## config.mk

```make
export PLATFORM = asap7
export DESIGN_NAME = pulpemu_clk_div_bank
export DESIGN_NICKNAME = d
export VERILOG_FILES = /design/src/rtl/pulpemu_clk_div_pkg.sv /design/src/rtl/pulpemu_clk_div_ch.sv /design/src/rtl/pulpemu_clk_div_bank.sv
export SDC_FILE = /design/constraint.sdc
export NUM_CORES = 1
export LEC_CHECK = 0
export BUFFER_PORTS_ARGS = -buffer_cell BUFx2_ASAP7_75t_R
export CORE_MARGIN = 1
export CORE_UTILIZATION = 50
export CORNER = WC
export CTS_CLUSTER_SIZE = 25
export DETAILED_ROUTE_END_ITERATION = 7
export PLACE_DENSITY = 0.69
export SLEW_MARGIN = 5
export SYNTH_ARGS = -nofsm -noshare
export SYNTH_HDL_FRONTEND = slang
export SYNTH_SLANG_ARGS = --single-unit
```

## constraint.sdc

```tcl
# times in ps, capacitances in fF
create_clock -name clk_i -period 1390 [get_ports clk_i]
set_input_delay 69.5 -clock clk_i [delete_from_list [all_inputs] [get_ports clk_i]]
set_output_delay 69.5 -clock clk_i [all_outputs]
set_load 2 [all_outputs]
```

## src/rtl/pulpemu_clk_div_pkg.sv

```systemverilog
`default_nettype none
// ============================================================================
// Package  : pulpemu_clk_div_pkg
// Purpose  : Shared types and helpers for the multi-channel clock/strobe
//            divider bank (mode encoding, channel config record, channel
//            index width helper).
// Ports    : none (package)
// Revision : 1.0 - initial release
// ============================================================================
package pulpemu_clk_div_pkg;

  // Output shape of one channel: 50% square wave, or strobe-only.
  typedef enum logic {
    SQUARE = 1'b0,
    PULSE  = 1'b1
  } clk_div_mode_e;

  // Default divisor width; the RTL itself is parametrised on DIV_W.
  localparam int unsigned c_div_w_def = 16;

  // Per-channel configuration record at the default divisor width.
  typedef struct packed {
    logic [c_div_w_def-1:0] div;
    logic                   en;
    clk_div_mode_e          mode;
  } ch_cfg_t;

  // Width of a channel index; never narrower than one bit.
  function automatic int ch_idx_w(input int n);
    return (n > 1) ? $clog2(n) : 1;
  endfunction

endpackage
`default_nettype wire

```

## src/rtl/pulpemu_clk_div_ch.sv

```systemverilog
`default_nettype none
// ============================================================================
// Module   : pulpemu_clk_div_ch
// Purpose  : One divider channel: counter, registered clk/tick outputs,
//            shadow configuration and the period-boundary apply logic.
// Ports    : i_clk     - fabric clock
//            i_rstn    - synchronous active-low reset
//            i_load    - stage {i_div, i_en, i_mode} into the shadow register
//            i_div     - staged divisor
//            i_en      - staged enable
//            i_mode    - staged mode
//            o_clk     - divided square output (registered)
//            o_tick    - one-cycle terminal-count strobe (registered)
//            o_pending - staged update not yet applied
// Revision : 1.0 - initial release
// ============================================================================
module pulpemu_clk_div_ch
  import pulpemu_clk_div_pkg::*;
#(
  parameter int unsigned DIV_W    = 16,
  parameter int unsigned RST_DIV  = 256,
  parameter bit          RST_EN   = 1'b1,
  parameter bit          RST_MODE = 1'b0
) (
  input  logic             i_clk,
  input  logic             i_rstn,
  input  logic             i_load,
  input  logic [DIV_W-1:0] i_div,
  input  logic             i_en,
  input  clk_div_mode_e    i_mode,
  output logic             o_clk,
  output logic             o_tick,
  output logic             o_pending
);

  typedef struct packed {
    logic [DIV_W-1:0] div;
    logic             en;
    clk_div_mode_e    mode;
  } cfg_t;

  localparam logic [DIV_W-1:0] c_one     = DIV_W'(1);
  localparam cfg_t             c_rst_cfg = '{
    div:  DIV_W'(RST_DIV),
    en:   RST_EN,
    mode: (RST_MODE ? PULSE : SQUARE)
  };

  cfg_t             r_cfg;
  cfg_t             r_shadow;
  logic [DIV_W-1:0] r_cnt;
  logic             r_clk;
  logic             r_tick;
  logic             r_pending;

  logic w_active;
  logic w_terminal;
  logic w_apply;

  // A zero divisor counts as disabled so the terminal compare never wraps.
  assign w_active   = r_cfg.en && (r_cfg.div != '0);
  assign w_terminal = w_active && (r_cnt == (r_cfg.div - c_one));

  // Disabled channels take a staged update immediately. Running channels
  // wait for a period boundary; in SQUARE mode only the terminal that
  // drives clk 1->0 qualifies, so a high phase is never cut short.
  assign w_apply = r_pending &&
                   (!w_active ||
                    (w_terminal && ((r_cfg.mode == PULSE) || r_clk)));

  always_ff @(posedge i_clk) begin
    if (!i_rstn) begin
      r_cfg     <= c_rst_cfg;
      r_shadow  <= c_rst_cfg;
      r_cnt     <= '0;
      r_clk     <= 1'b0;
      r_tick    <= 1'b0;
      r_pending <= 1'b0;
    end else begin
      if (w_terminal) begin
        r_cnt  <= '0;
        r_tick <= 1'b1;
        r_clk  <= (r_cfg.mode == SQUARE) ? ~r_clk : 1'b0;
      end else if (w_active) begin
        r_cnt  <= r_cnt + c_one;
        r_tick <= 1'b0;
      end else begin
        r_cnt  <= '0;
        r_tick <= 1'b0;
        r_clk  <= 1'b0;
      end

      // The terminal tick above is kept on the apply cycle; only the
      // counter and clk restart from a clean low phase.
      if (w_apply) begin
        r_cfg     <= r_shadow;
        r_pending <= 1'b0;
        r_cnt     <= '0;
        r_clk     <= 1'b0;
      end else if (i_load) begin
        r_shadow  <= '{div: i_div, en: i_en, mode: i_mode};
        r_pending <= 1'b1;
      end
    end
  end

  assign o_clk     = r_clk;
  assign o_tick    = r_tick;
  assign o_pending = r_pending;

endmodule
`default_nettype wire

```

## src/rtl/pulpemu_clk_div_bank.sv

```systemverilog
`default_nettype none
// ============================================================================
// Module   : pulpemu_clk_div_bank
// Purpose  : N_CH independent runtime-reconfigurable clock/strobe dividers
//            sharing one valid/ready configuration port.
// Ports    : clk_i       - fabric clock
//            rstn_i      - synchronous active-low reset
//            cfg_valid_i - config request valid
//            cfg_ready_o - config accepted when cfg_valid_i is also high
//            cfg_ch_i    - target channel (out-of-range requests are dropped)
//            cfg_div_i   - new divisor
//            cfg_en_i    - new enable
//            cfg_mode_i  - new mode (0 = SQUARE, 1 = PULSE)
//            clk_o       - divided square outputs
//            tick_o      - terminal-count strobes
//            pending_o   - per-channel staged-update flags
// Revision : 1.0 - initial release
// ============================================================================
module pulpemu_clk_div_bank
  import pulpemu_clk_div_pkg::*;
#(
  parameter int unsigned N_CH     = 2,
  parameter int unsigned DIV_W    = 16,
  parameter int unsigned RST_DIV  = 256,
  parameter int unsigned RST_EN   = 1,
  parameter int unsigned RST_MODE = 0
) (
  input  logic                        clk_i,
  input  logic                        rstn_i,
  input  logic                        cfg_valid_i,
  output logic                        cfg_ready_o,
  input  logic [ch_idx_w(N_CH)-1:0]   cfg_ch_i,
  input  logic [DIV_W-1:0]            cfg_div_i,
  input  logic                        cfg_en_i,
  input  logic                        cfg_mode_i,
  output logic [N_CH-1:0]             clk_o,
  output logic [N_CH-1:0]             tick_o,
  output logic [N_CH-1:0]             pending_o
);

  localparam int unsigned       c_ch_w = ch_idx_w(N_CH);
  localparam int unsigned       c_pad  = 1 << c_ch_w;
  localparam logic [c_ch_w:0]   c_n_ch = (c_ch_w + 1)'(N_CH);

  logic [c_pad-1:0] w_pend_pad;
  logic [N_CH-1:0]  w_load;
  logic             w_in_range;

  // Compare one bit wider than the index so N_CH == 2**c_ch_w still works.
  assign w_in_range = ({1'b0, cfg_ch_i} < c_n_ch);

  // Pad pending flags to the full index space so the ready mux never
  // selects past the end of the vector.
  for (genvar g = 0; g < c_pad; g++) begin : g_pad
    if (g < N_CH) begin : g_real
      assign w_pend_pad[g] = pending_o[g];
    end else begin : g_none
      assign w_pend_pad[g] = 1'b0;
    end
  end

  // Out-of-range requests are acknowledged and silently discarded.
  assign cfg_ready_o = !w_in_range || !w_pend_pad[cfg_ch_i];

  for (genvar g = 0; g < N_CH; g++) begin : g_ch
    localparam logic [c_ch_w-1:0] c_idx = c_ch_w'(g);

    assign w_load[g] = cfg_valid_i && w_in_range && !pending_o[g] &&
                       (cfg_ch_i == c_idx);

    pulpemu_clk_div_ch #(
      .DIV_W    (DIV_W),
      .RST_DIV  (RST_DIV),
      .RST_EN   (RST_EN != 0),
      .RST_MODE (RST_MODE != 0)
    ) u_ch (
      .i_clk     (clk_i),
      .i_rstn    (rstn_i),
      .i_load    (w_load[g]),
      .i_div     (cfg_div_i),
      .i_en      (cfg_en_i),
      .i_mode    (clk_div_mode_e'(cfg_mode_i)),
      .o_clk     (clk_o[g]),
      .o_tick    (tick_o[g]),
      .o_pending (pending_o[g])
    );
  end

endmodule
`default_nettype wire

```

* Word-level counts from Yosys, hierarchy flattened
Cells that the tools add are included.
** Word-level totals
- Word-level logic and storage cells :: 76
- Output and inout bits :: 7
- Flip-flop bits (word level) :: 110
** Cells by class
- Magnitude comparators :: 1
- Add/sub/neg operators :: 4
- Bitwise operators :: 8
- Reductions and logical operators :: 29
- Eq/ne operators :: 4
- Muxes and demuxes :: 10
** Operators by type and width (count)
- 16-bit by 1-bit adder with 16-bit output, second input constant :: 2
- 16-bit == test :: 2
- 16-bit nonzero test :: 2
- 16-bit by 1-bit subtractor with 16-bit output, second input constant :: 2
- 1-bit logical AND :: 12
- 1-bit two-way mux :: 10
- 1-bit NOT :: 8
- 4-bit OR reduction :: 2
- 1-bit zero test :: 5
- 1-bit logical OR :: 4
- 2-bit != test, second input constant :: 2
- 2-bit AND reduction :: 2
- 2-bit OR reduction :: 2
- 1-bit by 2-bit less-than comparator with 1-bit output, second input constant :: 1

* Logic depth before layout (Yosys ltp)
Gate-level depths: netlist of run 1.
- Word-level depth :: 8
- Gate-level depth with buffers :: 10
- Depth with buffers taken out :: 7

* By module
A second synthesis of run 1 with hierarchy kept.
** Unflattened totals
- Cells, all modules :: 763
- Area total of the unflattened synthesis :: 96.884 µm²
** Modules (own cells, without submodules)
- pulpemu_clk_div_ch :: cells an instance 378, times used 2, sequential area each 16.038 µm², area an instance 48.172 µm²
- pulpemu_clk_div_bank :: cells an instance 7, times used 1, sequential area each 0.000 µm², area an instance 0.539 µm²

* Least setup slack after synthesis of run 1
OpenSTA, ideal clock, no wires.
- Kind :: register -> register
- Start :: register g_ch[0].u_ch.r_cnt[2]
- End :: register g_ch[0].u_ch.r_cnt[15]
- Library setup time :: 29.6 ps
- Cell stages (with the launch flop) :: 9
- Data required time :: 1360.4 ps
- Clock period less this slack :: 590.7 ps
- Slack :: 799.3 ps
- Data arrival time :: 561.1 ps
- Cell sequence :: DFFHQNx1 BUFx3 OR5x1 OR4x1 OR4x1 OR3x1 OR3x1 XOR2x2 AND3x1
** Between the ends
- Longest elaborated chain between the ends :: 6
- Elaborated cells on any way between the ends :: 7
- Those cells by class :: add/sub: 1; eq/ne: 1; reduce/logical: 5
** RTL lines
- start, declared :: line pulpemu_clk_div_ch.sv:51 : logic [DIV_W-1:0] r_cnt;
- start signal, assigned :: line pulpemu_clk_div_ch.sv:85 : r_cnt <= r_cnt + c_one;
- parallel branches: the longest is 6 deep, another holds 16-bit by 1-bit adder with 16-bit output
Several ways; the timed one is not identified.
A chain may end at the register's enable or synchronous reset.

* Worst setup path after layout of run 1
- Start :: register g_ch[0].u_ch.r_cfg[6] (netlist name)
- End :: register g_ch[0].u_ch.r_cfg[4] (netlist name)
** Between the ends
- Longest elaborated chain between the ends :: 6
- Elaborated cells on any way between the ends :: 9
- Those cells by class :: add/sub: 1; eq/ne: 1; reduce/logical: 7
** RTL lines
- start, declared :: line pulpemu_clk_div_ch.sv:49 : cfg_t r_cfg;
- start signal, assigned :: line pulpemu_clk_div_ch.sv:73 : r_cfg <= c_rst_cfg;
- start signal, assigned :: line pulpemu_clk_div_ch.sv:96 : r_cfg <= r_shadow;
- 16-bit by 1-bit subtractor with 16-bit output or 16-bit nonzero test (tied branches) :: line pulpemu_clk_div_ch.sv:62, pulpemu_clk_div_ch.sv:61
- 16-bit == test or 1-bit logical AND (tied branches) :: line pulpemu_clk_div_ch.sv:62, pulpemu_clk_div_ch.sv:61
- 1-bit logical AND :: line pulpemu_clk_div_ch.sv:62 : assign w_terminal = w_active && (r_cnt == (r_cfg.div - c_one));
- 1-bit logical AND :: line pulpemu_clk_div_ch.sv:69 : (w_terminal && ((r_cfg.mode == PULSE) || r_clk)));
- 1-bit logical OR (*) :: line pulpemu_clk_div_ch.sv:68 : (!w_active ||
- 1-bit logical AND (*) :: line pulpemu_clk_div_ch.sv:67 : assign w_apply = r_pending &&
Mark *: on every way between the ends. The rest lies on a longest branch, timed or not.

==> results.md, run 1 <==
* CTS Buf Count at 9
* Largest net degree at the start of global routing at 55
* Crit path largest cell delay at 161 ps
* Fin Setup TNS at 0 ps
* Post-DP HPWL at 1140 µm
* CTS tree: built
* Worst EP required at 1488 ps
* # DRC at 0
* Crit path capture type: flip-flop
* CTS clk-pin slew, worst paths at 56 ps
* Seq cells post-synth at 110
* Placement Setup Slack at 620.4 ps
* Final Critical Period at 786.9 ps
* Die Y at approximately 15 µm
* Post-route insts no fill at between 700 and 800
* CP most frequent cell: OA211x2
* Dpl cell area at 88.24 µm²
* Global-route wire length before repair at 2506 µm
* Hold Path Class: in2reg
* Power Density at 1446 nW/µm²
* Post_cts resized at 0
* Final period utilization at 56.61%
* Routed vias/inst at 7.826
* M3 usage at 16.10%
* Inst Count DP at 708
* Finished Core Util at 51.80%
* Die width at 15.38 µm
* Total number of vias at between 5000 and 6000
* Final wirelength at roughly 1600 µm
* Rel. slew slack at 20.37%
* Synth top area share at 35.81%
* Final Hold Slack at 9.015 ps
* Final WS setup at 603.1 ps
* Area Growth Syn to Fin at 2.051%
* Seq/Total Area, Yosys at between 30% and 40%
* GR Util M4 at 2.198%
* Worst VDD drop at 563.5 µV
* Wirelength per Cell at 2.129 µm
* Row count at 49
* Final setup violation count at 0
* Starting DRT DRC Count at 190
* Max cap viols at 0
* Clock Latency Late Sink at between 100 and 150 ps
* H-Tree Depth at 3
* IO Count at 29
* Post-synth top flop: DFFHQNx1
* Crit Path Class: reg2reg
* Busiest grt layer: M2
* Synth top area cells: DFFHQNx1 36%, OA211x2 6.5%, BUFx2 6.3%
* Outcome: completed
* Initial Util at about 50%
* Wl on M2 at 676 µm
* DR WL M4 at 99 µm
* RSZ-0062 raised after global routing: no
* Grt total ovfl at 0
* CP cell instances: AND5x2 > AND4x1 > XNOR2x2 > OA211x2 > AND5x1 > NOR2x1 > OA211x2
* Core Region at 176.5 µm²
* List of most frequent post-synthesis cells: 110 x DFFHQNx1, 77 x BUFx2, 55 x NAND2x1
* Total power at 0.1322 mW
* Final Hold Viols at 0
* Final clock skew at around 11 ps
* Diode count at 0
* WP data arrival at between 800 and 900 ps
* Synth cell types at 34
* Mapped Nets at about 690
* DIE AREA at 236.6 µm²
* Count leader, synth: DFFHQNx1
* Synth area leader: DFFHQNx1
* Tot GR Track Use at 8.249%
* Post-synthesis cell area at 89.57 µm²
* Syn. warnings at 1
* Drt pass-1 iters at 3
* Final Instance Area at 91.40 µm²
* M2 Track Usage GR at 20.19%
* Clock net sink count at 110
* Leakage at 1230 nW
* Max Clk Rate at 1271 MHz
* M3 wire len at between 700 and 800 µm
* CP startpoint kind: flip-flop
* Max clock buf depth at 2
* Slew @ Worst Pin at 254.8 ps
* Final Max Tran Viols at 0
* Slowest cell on the critical path: NOR2x1
* Vias in the first global route at between 5000 and 6000
* Root Buffer: BUFx4
* Avg Inst Size Synth at ~0.13 µm²
* # nets final at 650
* Crit Path Max Fanout at 20
* Number of I/O port buffers at 28
* Fraction of layout cells with a size suffix above 1 at 36.33%
* Mapped Cells at 664
* Detail Route Antenna Nets at 0
* Routability Congestion at around 0.53
* Async set-or-reset flop fraction in the synthesized netlist at 0%
## kinds of logic after synthesis
group | share of synthesized area, %
simple gates | 23.49
compound gates | 20.56
buf+inv | 9.214
flops | 35.81
xor+xnor | 10.92
## final cells by class
class	count	area [µm²]
fill	805	85.06
multi-input combinational	428	49.24
sequential	110	32.08
tap	98	2.858
timing repair buffer	38	2.770
inverter	41	1.808
clock inverter	7	1.735
clock buffer	9	0.9185
## worst max-delay path, delay by kind of cell (launching register included)
kind	cells	cell delay (ps)
flip-flops	1	113
AND/OR/NAND/NOR	4	483
AO/OA/AOI/OAI	2	133
XOR/XNOR	1	46
## cells in the final DEF (no fill, tap or decap), types with 11 or more instances in the layout
| master | instances |
|---|---|
| XOR2x2 | 29 |
| AND5x1 | 11 |
| AOI211x1 | 27 |
| AND3x1 | 41 |
| DFFHQNx1 | 110 |
| OR2x2 | 12 |
| NAND2x1 | 55 |
| AO21x1 | 22 |
| OA21x2 | 28 |
| INVx1 | 40 |
| AND2x2 | 14 |
| XNOR2x2 | 32 |
| BUFx2 | 38 |
| OA211x2 | 50 |
| OR3x1 | 29 |
| AND4x1 | 25 |
## sequential cells by signal, summed over array words and instances, names as in the netlist
signal / count
g_ch.u_ch.o_clk: 2
g_ch.u_ch.r_shadow: 36
g_ch.u_ch.o_pending: 2
g_ch.u_ch.r_cnt: 32
g_ch.u_ch.o_tick: 2
g_ch.u_ch.r_cfg: 36
## timing repair
item	CTS	global route
hold buffers	1	6
hold endpoints to repair	1	11
setup buffers	0	0
## final timing paths
check                             start  slack (ps)  cells after the start                        end
setup reg to reg  g_ch[0].u_ch.r_cfg[6]         603                      7      g_ch[0].u_ch.r_cfg[4]
setup / recovery  g_ch[0].u_ch.r_cfg[6]         603                      7      g_ch[0].u_ch.r_cfg[4]
hold / removal            cfg_div_i[15]           9                      2  g_ch[0].u_ch.r_shadow[17]
hold reg to reg   g_ch[1].u_ch.r_cfg[0]          94                      1      g_ch[1].u_ch.r_cfg[0]
## per-layer routing
| metal | vias to the layer above | part of all wire, % |
|---|---|---|
| M5 | 0 | 1.5 |
| M1 | 2226 | - |
| M4 | 24 | 6.4 |
| M3 | 265 | 49 |
| M2 | 3206 | 43 |
| M6 | 0 | 0 |
| M7 | - | 0 |
## report_power, final
group / internal, mW / total, mW / leakage (nW) / switching (mW)
clock network: 0.0135 / 0.0433 / 33.5 / 0.0297
registers: 0.0759 / 0.0782 / 292 / 0.00207
logic: 0.00513 / 0.0107 / 905 / 0.00468
Note: power is estimated with default switching activity, not from simulation.
==> run 2, diff against run 1 <==
clock period = 800 ps   (was 1390 ps; I/O delays follow)
==> results.md, run 2 (synthesis gave the netlist of run 1 again) <==
* Tot GR Track Use at 8.245% (about the same)
* Detail Route Antenna Nets at 0 (unchanged)
* # nets final at 678 (+4.3%)
* Total number of vias at 5736 (+0.26%)
* Starting DRT DRC Count at 147 (-23%)
* Final setup violation count at 0 (unchanged)
* Most frequent cells in the layout: 110 x DFFHQNx1, 66 x BUFx2, 55 x NAND2x1
* Final period utilization at 87.00% (+30 points)
* Drt pass-1 iters at 4 (+1)
* Clock net sink count at 110 (unchanged)
* Fraction of layout cells with a size suffix above 1 at 39.03% (+2.7 points)
* IO Count at 29 (unchanged)
* WP data arrival at 797 ps (-87 ps)
* Wirelength per Cell at 2.080 µm (-2.3%)
* Slew @ Worst Pin at 226.4 ps (-28.45 ps)
* Max cap viols at 0 (unchanged)
* Dpl cell area at 88.46 µm² (+0.25%)
* Leakage at 1259 nW (+2.4%)
* Max clock buf depth at 2 (unchanged)
* Final Hold Viols at 0 (unchanged)
* Final clock skew at 10.38 ps (-0.5458 ps)
* Final WS setup at 104.0 ps (-499.1 ps)
* RSZ-0062 raised after global routing: no
* Crit path capture type: flip-flop
* Registers with the most flip-flops: g_ch.u_ch.r_cfg: 36 flops, g_ch.u_ch.r_shadow: 36 flops, g_ch.u_ch.r_cnt: 32 flops
* Post-route insts no fill at 759 (+3.8%)
* Hold path start: cfg_mode_i
* Placement Setup Slack at 120.7 ps (-499.6 ps)
* Routed vias/inst at 7.557 (-3.4%)
* Vias in the first global route at 5240 (+2.2%)
* Max Clk Rate at 1437 MHz (+13%)
* Post_cts resized at 0 (unchanged)
* CTS Buf Count at 9 (unchanged)
* Post-CTS Setup Inserts at 0 (unchanged)
* Die width at 15.38 µm (unchanged)
* # DRC at 0 (unchanged)
* CTS tree: built
* Initial Util at 50.76% (unchanged)
* Hold Path Class: in2reg
* Global-route wire length before repair at 2499 µm (-0.28%)
* Crit Path Max Fanout at 19 (-5.0%)
* Core Region at 176.5 µm² (unchanged)
* Diode count at 0 (unchanged)
* Root Buffer: BUFx4
* Outcome: completed
* Reg2reg setup slack at 104 ps (-499 ps)
* Final Max Tran Viols at 0 (unchanged)
* Filler instances at 872 (+8.3%)
* Grt total ovfl at 0 (unchanged)
* Crit Path Class: reg2reg
* Final Critical Period at 696.0 ps (-90.89 ps)
* Crit Reg-Reg Endpoint: g_ch[1].u_ch.o_clk
* Number of I/O port buffers at 28 (unchanged)
* CTS Hold Bufs at 22 (+21)
* Commonest non-fill, non-tap cell in the layout: DFFHQNx1
* R2r worst-path depth at 7 (unchanged)
* Sink of the worst hold path: g_ch[0].u_ch.r_shadow[0]
* Final wirelength at 1579 µm (+1.5%)
* Power Density at 2461 nW/µm² (+70%)
* Rel. slew slack at 29.26% (+8.9 points)
* CP startpoint kind: flip-flop
* Clock Latency Late Sink at 104 ps (about the same)
* DIE AREA at 236.6 µm² (unchanged)
* Worst Hold Depth at 3 (+1)
* Routability Congestion at 0.5253 (-1.5%)
* Final Instance Area at 93.59 µm² (+2.4%)
* Worst r2r src: g_ch[1].u_ch.r_cfg[3]
* H-Tree Depth at 3 (unchanged)
* Area Growth Syn to Fin at 4.493%
* CTS clk-pin slew, worst paths at 57 ps (about the same)
* Row count at 49 (unchanged)
* Worst EP required at 901 ps (-587 ps)
* Largest net degree at the start of global routing at 44 (-20%)
* Post-DP HPWL at 1140 µm (unchanged)
* Worst VDD drop at 815.1 µV (+45%)
* Total power at 0.2303 mW (+74%)
* Fin Setup TNS at 0 ps (unchanged)
* Inst Count DP at 711 (+0.42%)
* Die Y at 15.38 µm (unchanged)
-- run 2: metal layers --
metal / track usage (%) / up-vias / wire length, µm
M7: 0 / - / 0
M6: 0 / 0 / 0
M5: 2.161 / 0 / 29
M4: 1.823 / 29 / 89
M3: 16.00 / 223 / 770
M2: 20.12 / 3202 / 690
M1: - / 2282 / -
-- run 2: power breakdown --
group	switching [mW]	leakage [nW]	internal [mW]	total, mW
Sequential	0.00361	292	0.132	0.136
Combinational	0.00860	934	0.0101	0.0196
Clock	0.0517	33.4	0.0233	0.0750
-- run 2: how the worst max path moves through the flow --
stage                                   to  depth (start not counted)  slack, ps             startpoint
finish                  g_ch[1].u_ch.o_clk                          7        104  g_ch[1].u_ch.r_cfg[3]
global route            g_ch[1].u_ch.o_clk                          7         84  g_ch[1].u_ch.r_cfg[3]
CTS                     g_ch[1].u_ch.o_clk                          7        109  g_ch[1].u_ch.r_cfg[3]
detailed placement      g_ch[1].u_ch.o_clk                          7        121  g_ch[1].u_ch.r_cfg[3]
global placement        g_ch[1].u_ch.o_clk                          7        130  g_ch[1].u_ch.r_cfg[3]
floorplan           g_ch[0].u_ch.r_cnt[15]                          8        209  g_ch[0].u_ch.r_cnt[2]
-- run 2: layout make-up --
type	instances	area (µm²)	share of cell area (%)
clock buffers	9	0.9185	0.9815
flip-flops and latches	110	32.08	34.27
clock inverters	7	1.881	2.010
repair buffers	66	4.811	5.141
well taps	98	2.858	3.053
multi-input cells	428	49.24	52.61
inverters	41	1.808	1.932
-- run 2: worst max-delay path: stages, from the launching register on --
cell	delay, ps
DFFHQNx1	119
AND4x1	108
AND4x2	84
AO21x1	44
OA211x2	46
AND5x2	103
NOR2x2	89
OA211x2	90
-- run 2: metrics by stage --
step                utilization [%]  hold slack, ps
finish                        53.04           7.726
global route                  53.04         0.09685
CTS                           52.62          0.8860
detailed placement            50.13           94.29
global placement              50.13           94.09
floorplan                         -           74.02
